**src/rtl/i_fetch.sv**
```systemverilog
`default_nettype none
// ============================================================================
// Module      : i_fetch
// Description : Instruction-fetch stage. Owns the PC, fetches from imem over a
//               single-outstanding req/ready handshake and drives the IF/ID
//               register consumed by i_decode. Accepts redirects and stalls
//               from the ID stage.
// Optional    : IFETCH_PERF_EN adds fetch/stall/squash performance counters.
// Ports       : clk, rst_n (async, active low)
//               reg_lock       - global freeze (IF/ID, PC, FSM hold)
//               reg_lock_if    - ID bubble request (IF/ID, PC hold)
//               jump_or_branch - redirect request, target = new PC
//               imem_req/imem_addr/imem_ready/imem_rdata - imem handshake
//               instruction/pc_plus_four/if_valid         - IF/ID register
//               fetch_count/stall_count/squash_count      - perf (optional)
// Revision    : 1.0 - initial release
// ============================================================================
module i_fetch #(
    parameter logic [31:0] RESET_PC  = 32'h0000_0000,
    parameter logic [31:0] NOP_INSTR = 32'h0000_0015
) (
    input  logic        clk,
    input  logic        rst_n,
    input  logic        reg_lock,
    input  logic        reg_lock_if,
    input  logic        jump_or_branch,
    input  logic [31:0] target,
    output logic        imem_req,
    output logic [31:0] imem_addr,
    input  logic        imem_ready,
    input  logic [31:0] imem_rdata,
    output logic [31:0] instruction,
    output logic [31:0] pc_plus_four,
    output logic        if_valid
`ifdef IFETCH_PERF_EN
    ,
    output logic [31:0] fetch_count,
    output logic [31:0] stall_count,
    output logic [31:0] squash_count
`endif
);

    typedef enum logic [0:0] {
        S_REQ  = 1'b0,
        S_HOLD = 1'b1
    } state_t;

    state_t      state, state_nx;
    logic [31:0] pc, pc_nx;
    logic [31:0] redir_pc, redir_pc_nx;
    logic [31:0] hold_instr, hold_instr_nx;
    logic [31:0] hold_pc4, hold_pc4_nx;
    logic        kill, kill_nx;
    logic        req_nx;
    logic [31:0] instr_nx, pc4_nx;
    logic        valid_nx;

    logic        stall;
    logic        redirect;
    logic        ready;
    logic [31:0] tgt;
    logic [31:0] pc_inc;

    assign stall     = reg_lock | reg_lock_if;
    // A global freeze blocks redirects; the ID stage re-presents them later.
    assign redirect  = jump_or_branch & ~reg_lock;
    // A response only counts while a request is actually on the bus.
    assign ready     = imem_ready & imem_req;
    assign tgt       = target & ~32'd3;
    assign pc_inc    = pc + 32'd4;
    assign imem_addr = pc;

    always_comb begin
        state_nx      = state;
        pc_nx         = pc;
        redir_pc_nx   = redir_pc;
        hold_instr_nx = hold_instr;
        hold_pc4_nx   = hold_pc4;
        kill_nx       = kill;
        instr_nx      = instruction;
        pc4_nx        = pc_plus_four;
        valid_nx      = if_valid;

        case (state)
            S_REQ: begin
                if (redirect) begin
                    instr_nx = NOP_INSTR;
                    valid_nx = 1'b0;
                    if (ready || !imem_req) begin
                        pc_nx   = tgt;
                        kill_nx = 1'b0;
                    end else begin
                        // Request in flight: keep the address stable and
                        // drop the response when it finally arrives.
                        redir_pc_nx = tgt;
                        kill_nx     = 1'b1;
                    end
                end else if (ready && kill) begin
                    kill_nx = 1'b0;
                    pc_nx   = redir_pc;
                    if (!stall) begin
                        instr_nx = NOP_INSTR;
                        valid_nx = 1'b0;
                    end
                end else if (ready && !stall) begin
                    instr_nx = imem_rdata;
                    pc4_nx   = pc_inc;
                    valid_nx = 1'b1;
                    pc_nx    = pc_inc;
                end else if (ready) begin
                    // Stalled: park the word so it is never lost.
                    hold_instr_nx = imem_rdata;
                    hold_pc4_nx   = pc_inc;
                    state_nx      = S_HOLD;
                end else if (!stall) begin
                    instr_nx = NOP_INSTR;
                    valid_nx = 1'b0;
                end
            end
            S_HOLD: begin
                if (redirect) begin
                    instr_nx = NOP_INSTR;
                    valid_nx = 1'b0;
                    pc_nx    = tgt;
                    state_nx = S_REQ;
                end else if (!stall) begin
                    instr_nx = hold_instr;
                    pc4_nx   = hold_pc4;
                    valid_nx = 1'b1;
                    pc_nx    = hold_pc4;
                    state_nx = S_REQ;
                end
            end
            default: begin
                state_nx = S_REQ;
            end
        endcase

        // Registered request: low during reset, rises on the first edge after.
        req_nx = (state_nx == S_REQ);
    end

    always_ff @(posedge clk or negedge rst_n) begin
        if (!rst_n) begin
            state        <= S_REQ;
            pc           <= RESET_PC;
            redir_pc     <= 32'd0;
            hold_instr   <= NOP_INSTR;
            hold_pc4     <= 32'd0;
            kill         <= 1'b0;
            imem_req     <= 1'b0;
            instruction  <= NOP_INSTR;
            pc_plus_four <= 32'd0;
            if_valid     <= 1'b0;
        end else begin
            state        <= state_nx;
            pc           <= pc_nx;
            redir_pc     <= redir_pc_nx;
            hold_instr   <= hold_instr_nx;
            hold_pc4     <= hold_pc4_nx;
            kill         <= kill_nx;
            imem_req     <= req_nx;
            instruction  <= instr_nx;
            pc_plus_four <= pc4_nx;
            if_valid     <= valid_nx;
        end
    end

`ifdef IFETCH_PERF_EN
    logic fetch_inc;

    // A real word enters IF/ID either straight from imem or from the buffer.
    assign fetch_inc = ((state == S_REQ) && ready && !kill && !redirect && !stall) ||
                       ((state == S_HOLD) && !redirect && !stall);

    always_ff @(posedge clk or negedge rst_n) begin
        if (!rst_n) begin
            fetch_count  <= 32'd0;
            stall_count  <= 32'd0;
            squash_count <= 32'd0;
        end else begin
            if (fetch_inc) fetch_count  <= fetch_count + 32'd1;
            if (stall)     stall_count  <= stall_count + 32'd1;
            if (redirect)  squash_count <= squash_count + 32'd1;
        end
    end
`endif

endmodule
`default_nettype wire

```
**config.mk**
```make
export PLATFORM = asap7
export DESIGN_NAME = i_fetch
export DESIGN_NICKNAME = d
export VERILOG_FILES = /design/src/rtl/i_fetch.sv
export SDC_FILE = /design/constraint.sdc
export NUM_CORES = 1
export LEC_CHECK = 0
export CORE_ASPECT_RATIO = 0.8
export CORE_MARGIN = 1.5
export CORE_UTILIZATION = 59
export CORNER = TC
export DETAILED_ROUTE_END_ITERATION = 16
export DONT_BUFFER_PORTS = 1
export PLACE_DENSITY = 0.85
export SYNTH_ARGS = -nofsm -noshare
export SYNTH_HDL_FRONTEND = slang
export SYNTH_SLANG_ARGS = --single-unit
```
**constraint.sdc**
```tcl
# times in ps, capacitances in fF
create_clock -name clk -period 1075 [get_ports clk]
set_clock_uncertainty 20 [all_clocks]
set_input_delay 322.5 -clock clk [delete_from_list [all_inputs] [get_ports clk]]
set_output_delay 322.5 -clock clk [all_outputs]
set_load 1 [all_outputs]
```
==> impl_metrics.csv, run 1 <==
group,metric,value,unit
status,outcome,"finished, violations left",
status,violations,"slew limit",
placement,pre_cts_slack,281.7,ps
clocking,cts_tree,"done",
worst_setup_path,ff2ff_path_depth,7,
detailed_routing,wl,3967,µm
die,die_area,378.1,µm²
synth,ys_types,38,
worst_hold_path,min_from,"hold_pc4[20]$_DFFE_PN0P_",
layout,multi_input_area,71.91,µm²
power_and_ir_drop,vdd_drop_max,1.723,mV
detailed_routing,ant_nets,0,
detailed_routing,drt_iter0_drc,398,
worst_setup_path,crit_arrival,795,ps
sta,final.min_clock_period,751.9,ps
sta,setup_viol,0,
synth,avgSynthCellArea,0.1406,µm²
layout,areaGrowthSynthToFinish,6.775,%
synth,ys_warn_count,1,
synth,synth_top_area_share,46.18,%
job,maxCapViolations,0,
placement,placed_area,164.6,µm²
layout,fin_nets,1328,
die,die_w,21.37,µm
detailed_routing,vias_per_cell,8.540,
placement,gp_congestion,0.5906,
detailed_routing,dr_total_vias,11760,
clocking,cts_buffer_depth,2,
worst_setup_path,r2r-start,"state$_DFF_PN0_",
sta,rsz0062_at_grt,"false",
sta,period_share,69.95,%
detailed_routing,wl_per_cell,2.881,µm
clocking,numCtsBuffers,17,
sta,max-slew-margin-rel,-84.09,%
worst_setup_path,r2r_slack,505,ps
layout,register_area,73.54,µm²
synth,synth_top_area_cell,"DFFASRHQNx1",
die,core,262.0,µm²
power_and_ir_drop,p_leak,106.4,nW
sta,fin_setup_tns,0,ps
clocking,htreeDepth,4,
worst_hold_path,hp-class,"flip-flop to flip-flop",
worst_hold_path,min_path_cells,1,
clocking,root_buffer,"BUFx4",
clocking,ctsHoldBuffers,0,
global_route,grt_max_degree,195,
power_and_ir_drop,power.density,6156,nW/µm²
worst_setup_path,cp_max_fo,57,
sta,fin_ws,323.1,ps
synth,ys_seq_area_share,46.18,%
die,die_h,17.69,µm
global_route,grt_pass1_wl,5925,µm
die,io_pins,168,
die,initial_core_util,60.79,%
sta,worst_slew_pin_slew,589.1,ps
global_route,grt_pass1_vias,10140,
clocking,cts_setup_buffers,0,
clocking,clock_latency,90,ps
worst_setup_path,critPathRequiredTime,1118,ps
clocking,cts.sinks,194,
layout,fillerInstances,1342,
sta,hold_ws,37.11,ps
global_route,grt_use_total,12.44,%
layout,postLayoutCellArea,170.0,µm²
worst_setup_path,start_kind,"primary input",
worst_hold_path,holdPathEnd,"hold_pc4[20]$_DFFE_PN0P_",
die,core.rowCount,53,
placement,io_buffers,0,
layout,diodes,0,
synth,synth.top_cells.by_area,"DFFASRHQNx1, AO21x1, AO32x1, NOR2x1, BUFx2",
sta,hold_violations,0,
clocking,clk_pin_slew,19,ps
placement,hpwlAfterDp,2742,µm
detailed_routing,drc_errors,0,
sta,fmax,1.330,GHz
global_route,overflow,0,
sta,maxSlewViolCount,149,
worst_setup_path,critPathCaptureType,"flip-flop",
worst_setup_path,criticalPathCategory,"primary input to flip-flop",
worst_setup_path,r2r_end,"hold_pc4[30]$_DFFE_PN0P_",
layout,drive_gt1_share,18.10,%
detailed_routing,drt_first_pass_iters,4,
synth,ys_ff_latch,194,
synth,syn_area,159.3,µm²
clocking,post_cts_resized,0,
synth,netlist_instances,1133,
## routing by layer
layer / share of wire [%] / wire length, µm / vias up / track usage (%)
M1: - / - / 3986 / -
M2: 31 / 1216 / 6212 / 28.94
M3: 42 / 1649 / 1360 / 20.83
M4: 23 / 895 / 193 / 8.463
M5: 5.1 / 204 / 6 / 4.043
M6: 0 / 0 / 2 / 0
M7: 0.025 / 1 / - / 0
## cell usage after synthesis (all sizes together)
cell type and number:
DFFASRHQN 194, INV 150, AO21 107, BUF 96, NOR2 79, AO32 63
NAND2 62, AND2 54, OR3 52, OA21 45, AND3 37, OA211 36
AO221 19, OR4 19, OR2 17, AOI22 16, XNOR2 12, OAI21 11
AOI211 8, AOI21 8, OA31 7, OR5 7, AND4 6, OA22 6
OAI22 5, NOR3 4, AO31 3, AND5 2, AO211 2, AOI221 2
OA33 2, TIEHI 1, XOR2 1
## flip-flops by register name, summed over array words and instances (netlist names)
signal / cells
kill: 1
redir_pc: 30
imem_addr: 32
hold_pc4: 32
pc_plus_four: 32
if_valid: 1
hold_instr: 32
state: 1
instruction: 32
imem_req: 1
## worst max path at each step
stage / start / to / cells after the start
after floorplan: reg_lock / pc_plus_four[10]$_DFFE_PN0P_ / 8
after detailed placement: reg_lock / hold_instr[24]$_DFFE_PN0P_ / 6
after CTS: reg_lock / hold_instr[24]$_DFFE_PN0P_ / 6
after global placement: reg_lock / hold_instr[24]$_DFFE_PN0P_ / 6
after global routing: reg_lock / hold_pc4[30]$_DFFE_PN0P_ / 6
final: reg_lock / hold_pc4[30]$_DFFE_PN0P_ / 6
## logic make-up (layout without fill, tap and decap cells)
group / Yosys count / in the layout / share of synthesized area, %
xor+xnor: 13 / 13 / 1.309
flops: 194 / 194 / 46.18
buf+inv: 246 / 191 / 8.651
simple gates: 339 / 339 / 19.21
other cells: 1 / 194 / 0.02746
compound gates: 340 / 340 / 24.63
## critical path: stages
cell and delay [ps]:
INVx1 87, AO21x1 77, OR3x1 127, BUFx10 68, AND2x2 43, AO21x1 17
## through the flow
step,util (%),std cells,power [mW]
floorplan,-,1326,0.8163
global placement,62.77,1344,0.8607
detailed placement,62.85,1345,0.8722
CTS,64.91,1377,1.043
global route,64.91,1377,1.080
finish,64.91,1377,1.047
## placed cells by master (no fill, tap or decap), drive strengths merged
| master | n |
|---|---|
| DFFASRHQN | 194 |
| TIEHI | 194 |
| INV | 160 |
| AO21 | 107 |
| NOR2 | 79 |
| AO32 | 63 |
| NAND2 | 62 |
| AND2 | 54 |
| OR3 | 52 |
| OA21 | 45 |
| AND3 | 37 |
| OA211 | 36 |
| BUF | 31 |
| OR4 | 19 |
| AO221 | 19 |
| OR2 | 17 |
| AOI22 | 16 |
| XNOR2 | 12 |
| OAI21 | 11 |
| AOI21 | 8 |
| AOI211 | 8 |
| OR5 | 7 |
| OA31 | 7 |
| AND4 | 6 |
| OA22 | 6 |
| OAI22 | 5 |
| NOR3 | 4 |
| AO31 | 3 |
| AO211 | 2 |
| AND5 | 2 |
| OA33 | 2 |
| AOI221 | 2 |
| XOR2 | 1 |
## cell type report
cell class / count / area share, %
Tie cell: 194 / 4.990
Sequential cell: 194 / 43.25
Inverter: 150 / 3.875
Clock inverter: 10 / 0.6345
Tap cell: 106 / 1.818
Timing Repair Buffer: 9 / 0.6002
Clock buffer: 22 / 2.547
Multi-Input combinational cell: 692 / 42.29
## power by group
part           switching, mW  internal, mW
Combinational          0.229         0.203
Clock                 0.0855        0.0888
Sequential            0.0865         0.354
Total                  0.401         0.645
No activity file was read; power rests on OpenSTA's default activity.
==> run 2: changes to the inputs <==
- ABC_AREA: not set -> 1
- clock period: 1075 -> 765 ps (I/O delays scaled with it)
==> impl_metrics.csv, run 2 <==
group,metric,value,unit
clocking,clk_pin_slew,19,ps
detailed_routing,ant_nets,0,
sta,hold_ws,37.37,ps
global_route,overflow,0,
worst_hold_path,hp-class,"flip-flop to flip-flop",
global_route,use_m2,24.80,%
clocking,cts.sinks,194,
die,die_h,17.83,µm
die,core.rowCount,54,
sta,rsz0062_at_grt,"false",
clocking,post_cts_resized,0,
detailed_routing,wl_m2,1132,µm
synth,netlist_instances,1179,
global_route,grt_use_total,10.93,%
detailed_routing,wl_per_cell,2.402,µm
status,violations,"slew limit",
power_and_ir_drop,p_leak,107.7,nW
layout,stdcell_count,1452,
sta,fmax,1.810,GHz
job,maxCapViolations,0,
layout,drive_gt1_share,14.43,%
sta,worst_slew_pin_slew,553.5,ps
die,core,269.3,µm²
global_route,grt_pass1_vias,9968,
placement,hpwlAfterDp,2392,µm
detailed_routing,drc_errors,0,
clocking,clock_latency,90,ps
sta,final.min_clock_period,552.3,ps
worst_setup_path,crit_arrival,592,ps
worst_setup_path,start_kind,"primary input",
power_and_ir_drop,vdd_drop_max,2.584,mV
die,die_area,383.8,µm²
synth,syn_area,162.1,µm²
synth,ys_types,27,
clocking,root_buffer,"BUFx4",
worst_setup_path,critPathCaptureType,"flip-flop",
clocking,numCtsBuffers,17,
power_and_ir_drop,power.density,9349,nW/µm²
status,outcome,"finished, violations left",
detailed_routing,drt_iter0_drc,280,
global_route,grtUsagem4,5.376,%
synth,ys_seq_area_share,45.37,%
synth,avgSynthCellArea,0.1375,µm²
sta,maxSlewViolCount,157,
synth,ys_warn_count,1,
sta,fin_setup_tns,0,ps
synth,ys_ff_latch,194,
die,io_pins,168,
synth,synthTopCellsByCount,"DFFASRHQNx1, NOR2x1, INVx1, AO21x1, OA21x2",
global_route,grt_pass1_wl,5364,µm
power_and_ir_drop,power,1.637,mW
layout,fillerInstances,1380,
sta,max-slew-margin-rel,-72.98,%
synth,synth.top_cells.by_area,"DFFASRHQNx1, NOR2x1, AO21x1, AOI22x1, OA21x2",
worst_setup_path,cp_max_fo,30,
detailed_routing,dr_total_vias,11140,
clocking,cts_tree,"done",
clocking,cts_buffer_depth,2,
detailed_routing,dr_wl_m4,569,µm
layout,fin_nets,1401,
synth,yosysMostFrequentCell,"DFFASRHQNx1",
sta,setup_viol,0,
global_route,busiest_layer,"M2",
global_route,grt_max_degree,195,
synth,synth_top_area_share,45.37,%
worst_setup_path,critPathRequiredTime,805,ps
sta,hold_violations,0,
clocking,cts_setup_buffers,0,
worst_setup_path,r2r_slack,230,ps
detailed_routing,wl_m3,1614,µm
detailed_routing,wl,3487,µm
placement,io_buffers,0,
placement,place_inst,1419,
worst_setup_path,criticalPathCategory,"primary input to flip-flop",
synth,synth_ff_type,"DFFASRHQNx1",
clocking,htreeDepth,4,
placement,gp_congestion,0.5845,
layout,layout_common_cells,"DFFASRHQNx1, TIEHIx1, NOR2x1, INVx1, AO21x1",
die,die_w,21.53,µm
die,initial_core_util,60.20,%
global_route,grt_use_m3,20.45,%
synth,synthArstFlopShare,100.0,%
synth,synth_top_area_cell,"DFFASRHQNx1",
layout,areaGrowthSynthToFinish,8.033,%
sta,period_share,72.20,%
detailed_routing,drt_first_pass_iters,7,
layout,diodes,0,
clocking,ctsHoldBuffers,0,
detailed_routing,vias_per_cell,7.674,
run 2: cell count changes in the layout (fill, tap and decap cells not counted), sizes merged, moves of 20 or more:
cell / previous run / this run
NOR2: 79 / 185
AO32: 63 / 0
OR3: 52 / 6
AOI22: 16 / 55
AOI21: 8 / 45
OA211: 36 / 0
OA21: 45 / 78
INV: 160 / 191
OAI21: 11 / 42
OAI22: 5 / 29
AO21: 107 / 130
AND2: 54 / 33
XOR2: 1 / 21
run 2: metal layers:
layer	share of wire, %	vias to the layer above
M7	0	-
M6	0	0
M5	4.9	0
M4	16	146
M3	46	963
M2	32	6129
M1	-	3904
run 2: path summary, 6_finish.rpt:
kind / depth (start not counted) / from / endpoint
worst max-delay path: 8 / reg_lock / instruction[7]$_DFFE_PN0P_
worst min-delay path: 1 / instruction[11]$_DFFE_PN0P_ / instruction[11]$_DFFE_PN0P_
worst max register to register: 8 / state$_DFF_PN0_ / hold_pc4[14]$_DFFE_PN0P_
worst min register to register: 1 / instruction[11]$_DFFE_PN0P_ / instruction[11]$_DFFE_PN0P_
max in group asynchronous: 0 / rst_n / hold_instr[4]$_DFFE_PN1P_
min in group asynchronous: 0 / rst_n / instruction[15]$_DFFE_PN0P_
run 2: logic make-up (layout without fill, tap and decap cells):
family | after synthesis | after routing | synth area share, %
AO/OA/AOI/OAI | 382 | 382 | 25.99
flip-flops | 194 | 194 | 45.37
other | 1 | 194 | 0.02699
XOR/XNOR | 21 | 21 | 2.078
buffers and inverters | 254 | 226 | 8.483
AND/OR/NAND/NOR | 327 | 327 | 18.05
run 2: critical path, cell delays in order:
cell     delay (ps)
INVx2            10
NAND2x2          15
NAND2x1          17
BUFx3            56
INVx1            62
AOI21x1          47
INVx2            77
OAI22x1          30
run 2: power by group:
part	internal, mW	switching (mW)
sequential	0.506	0.129
combinational	0.318	0.445
clock	0.118	0.120
total	0.943	0.694
run 2: area by class of cell:
class	count	area, µm²	area share [%]
Clock buffer	21	4.053	2.315
Clock inverter	11	1.560	0.8909
Inverter	182	8.048	4.596
Multi-Input combinational cell	730	74.75	42.69
Sequential cell	194	73.54	42.00
Tap cell	108	3.149	1.798
Tie cell	194	8.486	4.846
Timing Repair Buffer	12	1.516	0.8659
run 2: through the flow:
step | area [µm²] | util [%] | worst slack [ps]
2_1_floorplan | 170.5 | - | 285.3
4_1_cts | 174.7 | 64.87 | 229.3
3_5_place_dp | 169.1 | 62.78 | 147.4
3_3_place_gp | 169.1 | 62.78 | 148.4
6_report | 175.1 | 65.03 | 212.7
5_1_grt | 175.1 | 65.03 | 209.5
==> run 3: changes to the inputs <==
- ABC_AREA: 1 -> 0
- clock period: 765 -> 560 ps (I/O delays scaled with it)
==> impl_metrics.csv, run 3 (synthesis gave the netlist of run 1 again) <==
group,metric,value,unit
die,core,262.0,µm²
sta,period_share,81.79,%
layout,final_util,65.23,%
global_route,grt_use_total,12.23,%
worst_setup_path,critPathSlowestCell,"DFFASRHQNx1",
clocking,ctsHoldBuffers,0,
global_route,grt_max_degree,195,
sta,final.min_clock_period,458.0,ps
sta,max-slew-margin-rel,-131.8,%
detailed_routing,dr_wl_m4,896,µm
sta,hold_violations,0,
detailed_routing,wl_m2,1203,µm
layout,layout_common_cells,"DFFASRHQNx1, TIEHIx1, INVx1, AO21x1, NOR2x1",
clocking,numCtsBuffers,17,
layout,fillerInstances,1340,
die,initial_core_util,60.79,%
worst_setup_path,cpPeakStageDelay,115,ps
placement,gp_congestion,0.5806,
detailed_routing,wl_per_cell,2.835,µm
layout,stdcell_count,1385,
worst_setup_path,path_cells,"INVx1",
detailed_routing,drt_iter0_drc,457,
sta,rsz0062_at_grt,"false",
clocking,post_cts_resized,0,
layout,areaGrowthSynthToFinish,7.288,%
clocking,htreeDepth,4,
placement,io_buffers,0,
layout,postLayoutCellArea,170.9,µm²
layout,register_area,73.54,µm²
clocking,cts_tree,"done",
die,die_h,17.69,µm
clocking,root_buffer,"BUFx4",
worst_hold_path,hp-class,"flip-flop to flip-flop",
worst_setup_path,critPathRequiredTime,372,ps
sta,setup_viol,0,
power_and_ir_drop,power.density,11730,nW/µm²
die,die_area,378.1,µm²
placement,hpwlAfterDp,2788,µm
sta,fmax,2.183,GHz
sta,maxSlewViolCount,159,
worst_setup_path,r2r_slack,135,ps
worst_setup_path,start_kind,"flip-flop",
clocking,clock_latency,88,ps
clocking,cts.sinks,194,
layout,drive_gt1_share,18.61,%
power_and_ir_drop,power,2.004,mW
die,io_pins,168,
clocking,cts_buffer_depth,2,
global_route,grt_pass1_wl,5849,µm
worst_setup_path,cp_max_fo,16,
worst_setup_path,crit_arrival,270,ps
layout,fin_nets,1336,
worst_setup_path,cp_num_buf_inv,1,
job,maxCapViolations,0,
worst_setup_path,criticalPathCategory,"flip-flop to primary output",
detailed_routing,ant_nets,0,
sta,worst_slew_pin_slew,741.8,ps
layout,multi_input_area,71.91,µm²
power_and_ir_drop,vdd_drop_max,3.602,mV
power_and_ir_drop,p_leak,107.3,nW
die,core.rowCount,53,
clocking,clk_pin_slew,21,ps
detailed_routing,vias_per_cell,8.466,
placement,place_inst,1353,
worst_setup_path,critPathCaptureType,"primary output",
global_route,grt_pass1_vias,9911,
status,outcome,"finished, violations left",
global_route,overflow,0,
status,violations,"slew limit",
detailed_routing,wl,3927,µm
placement,placed_area,165.4,µm²
layout,diodes,0,
sta,fin_setup_tns,0,ps
detailed_routing,dr_total_vias,11730,
detailed_routing,drt_first_pass_iters,4,
worst_setup_path,crit_family,"flip-flops",
die,die_w,21.37,µm
clocking,cts_setup_buffers,0,
detailed_routing,wl_m3,1651,µm
detailed_routing,drc_errors,0,
==> run 3: final timing paths <==
| path | startpoint | to | cells past startpoint |
|---|---|---|---|
| max reg2reg | state$_DFF_PN0_ | hold_instr[26]$_DFFE_PN0P_ | 6 |
| min in group asynchronous | rst_n | redir_pc[5]$_DFFE_PN0P_ | 0 |
| min | hold_pc4[17]$_DFFE_PN0P_ | hold_pc4[17]$_DFFE_PN0P_ | 1 |
| max | imem_addr[13]$_DFFE_PN0P_ | imem_addr[13] | 1 |
| min reg2reg | hold_pc4[17]$_DFFE_PN0P_ | hold_pc4[17]$_DFFE_PN0P_ | 1 |
| max in group asynchronous | rst_n | instruction[4]$_DFFE_PN1P_ | 0 |
==> run 3: layout make-up <==
type,instances,share of cell area [%]
sequential,194,43.04
multi-input combinational,692,42.09
tie,194,4.966
inverter,150,3.857
clock buffer,24,2.620
tap,106,1.809
timing repair buffer,17,1.041
clock inverter,8,0.5803
==> run 3: power breakdown <==
part	switching (mW)	total (mW)	internal (mW)	leakage [nW]
Combinational	0.442	0.831	0.389	66.2
Sequential	0.167	0.846	0.680	33.6
Clock	0.156	0.326	0.171	7.53
Total	0.764	2.00	1.24	107
==> run 3: layer usage <==
layer / vias to the layer above / GRT usage, % / part of all wire (%)
M1: 4002 / - / -
M7: - / 0 / 0
M3: 1287 / 20.43 / 42
M5: 6 / 3.506 / 4.3
M6: 0 / 0 / 0.18
M4: 166 / 8.483 / 23
M2: 6264 / 28.80 / 31
==> run 3: stage by stage <==
stage / worst slack, ps / hold slack [ps]
3_3_place_gp: 74.66 / 35.39
6_report: 102.0 / 36.70
2_1_floorplan: 103.3 / 33.45
4_1_cts: 104.1 / 36.68
5_1_grt: 94.78 / 32.76
3_5_place_dp: 96.19 / 36.01
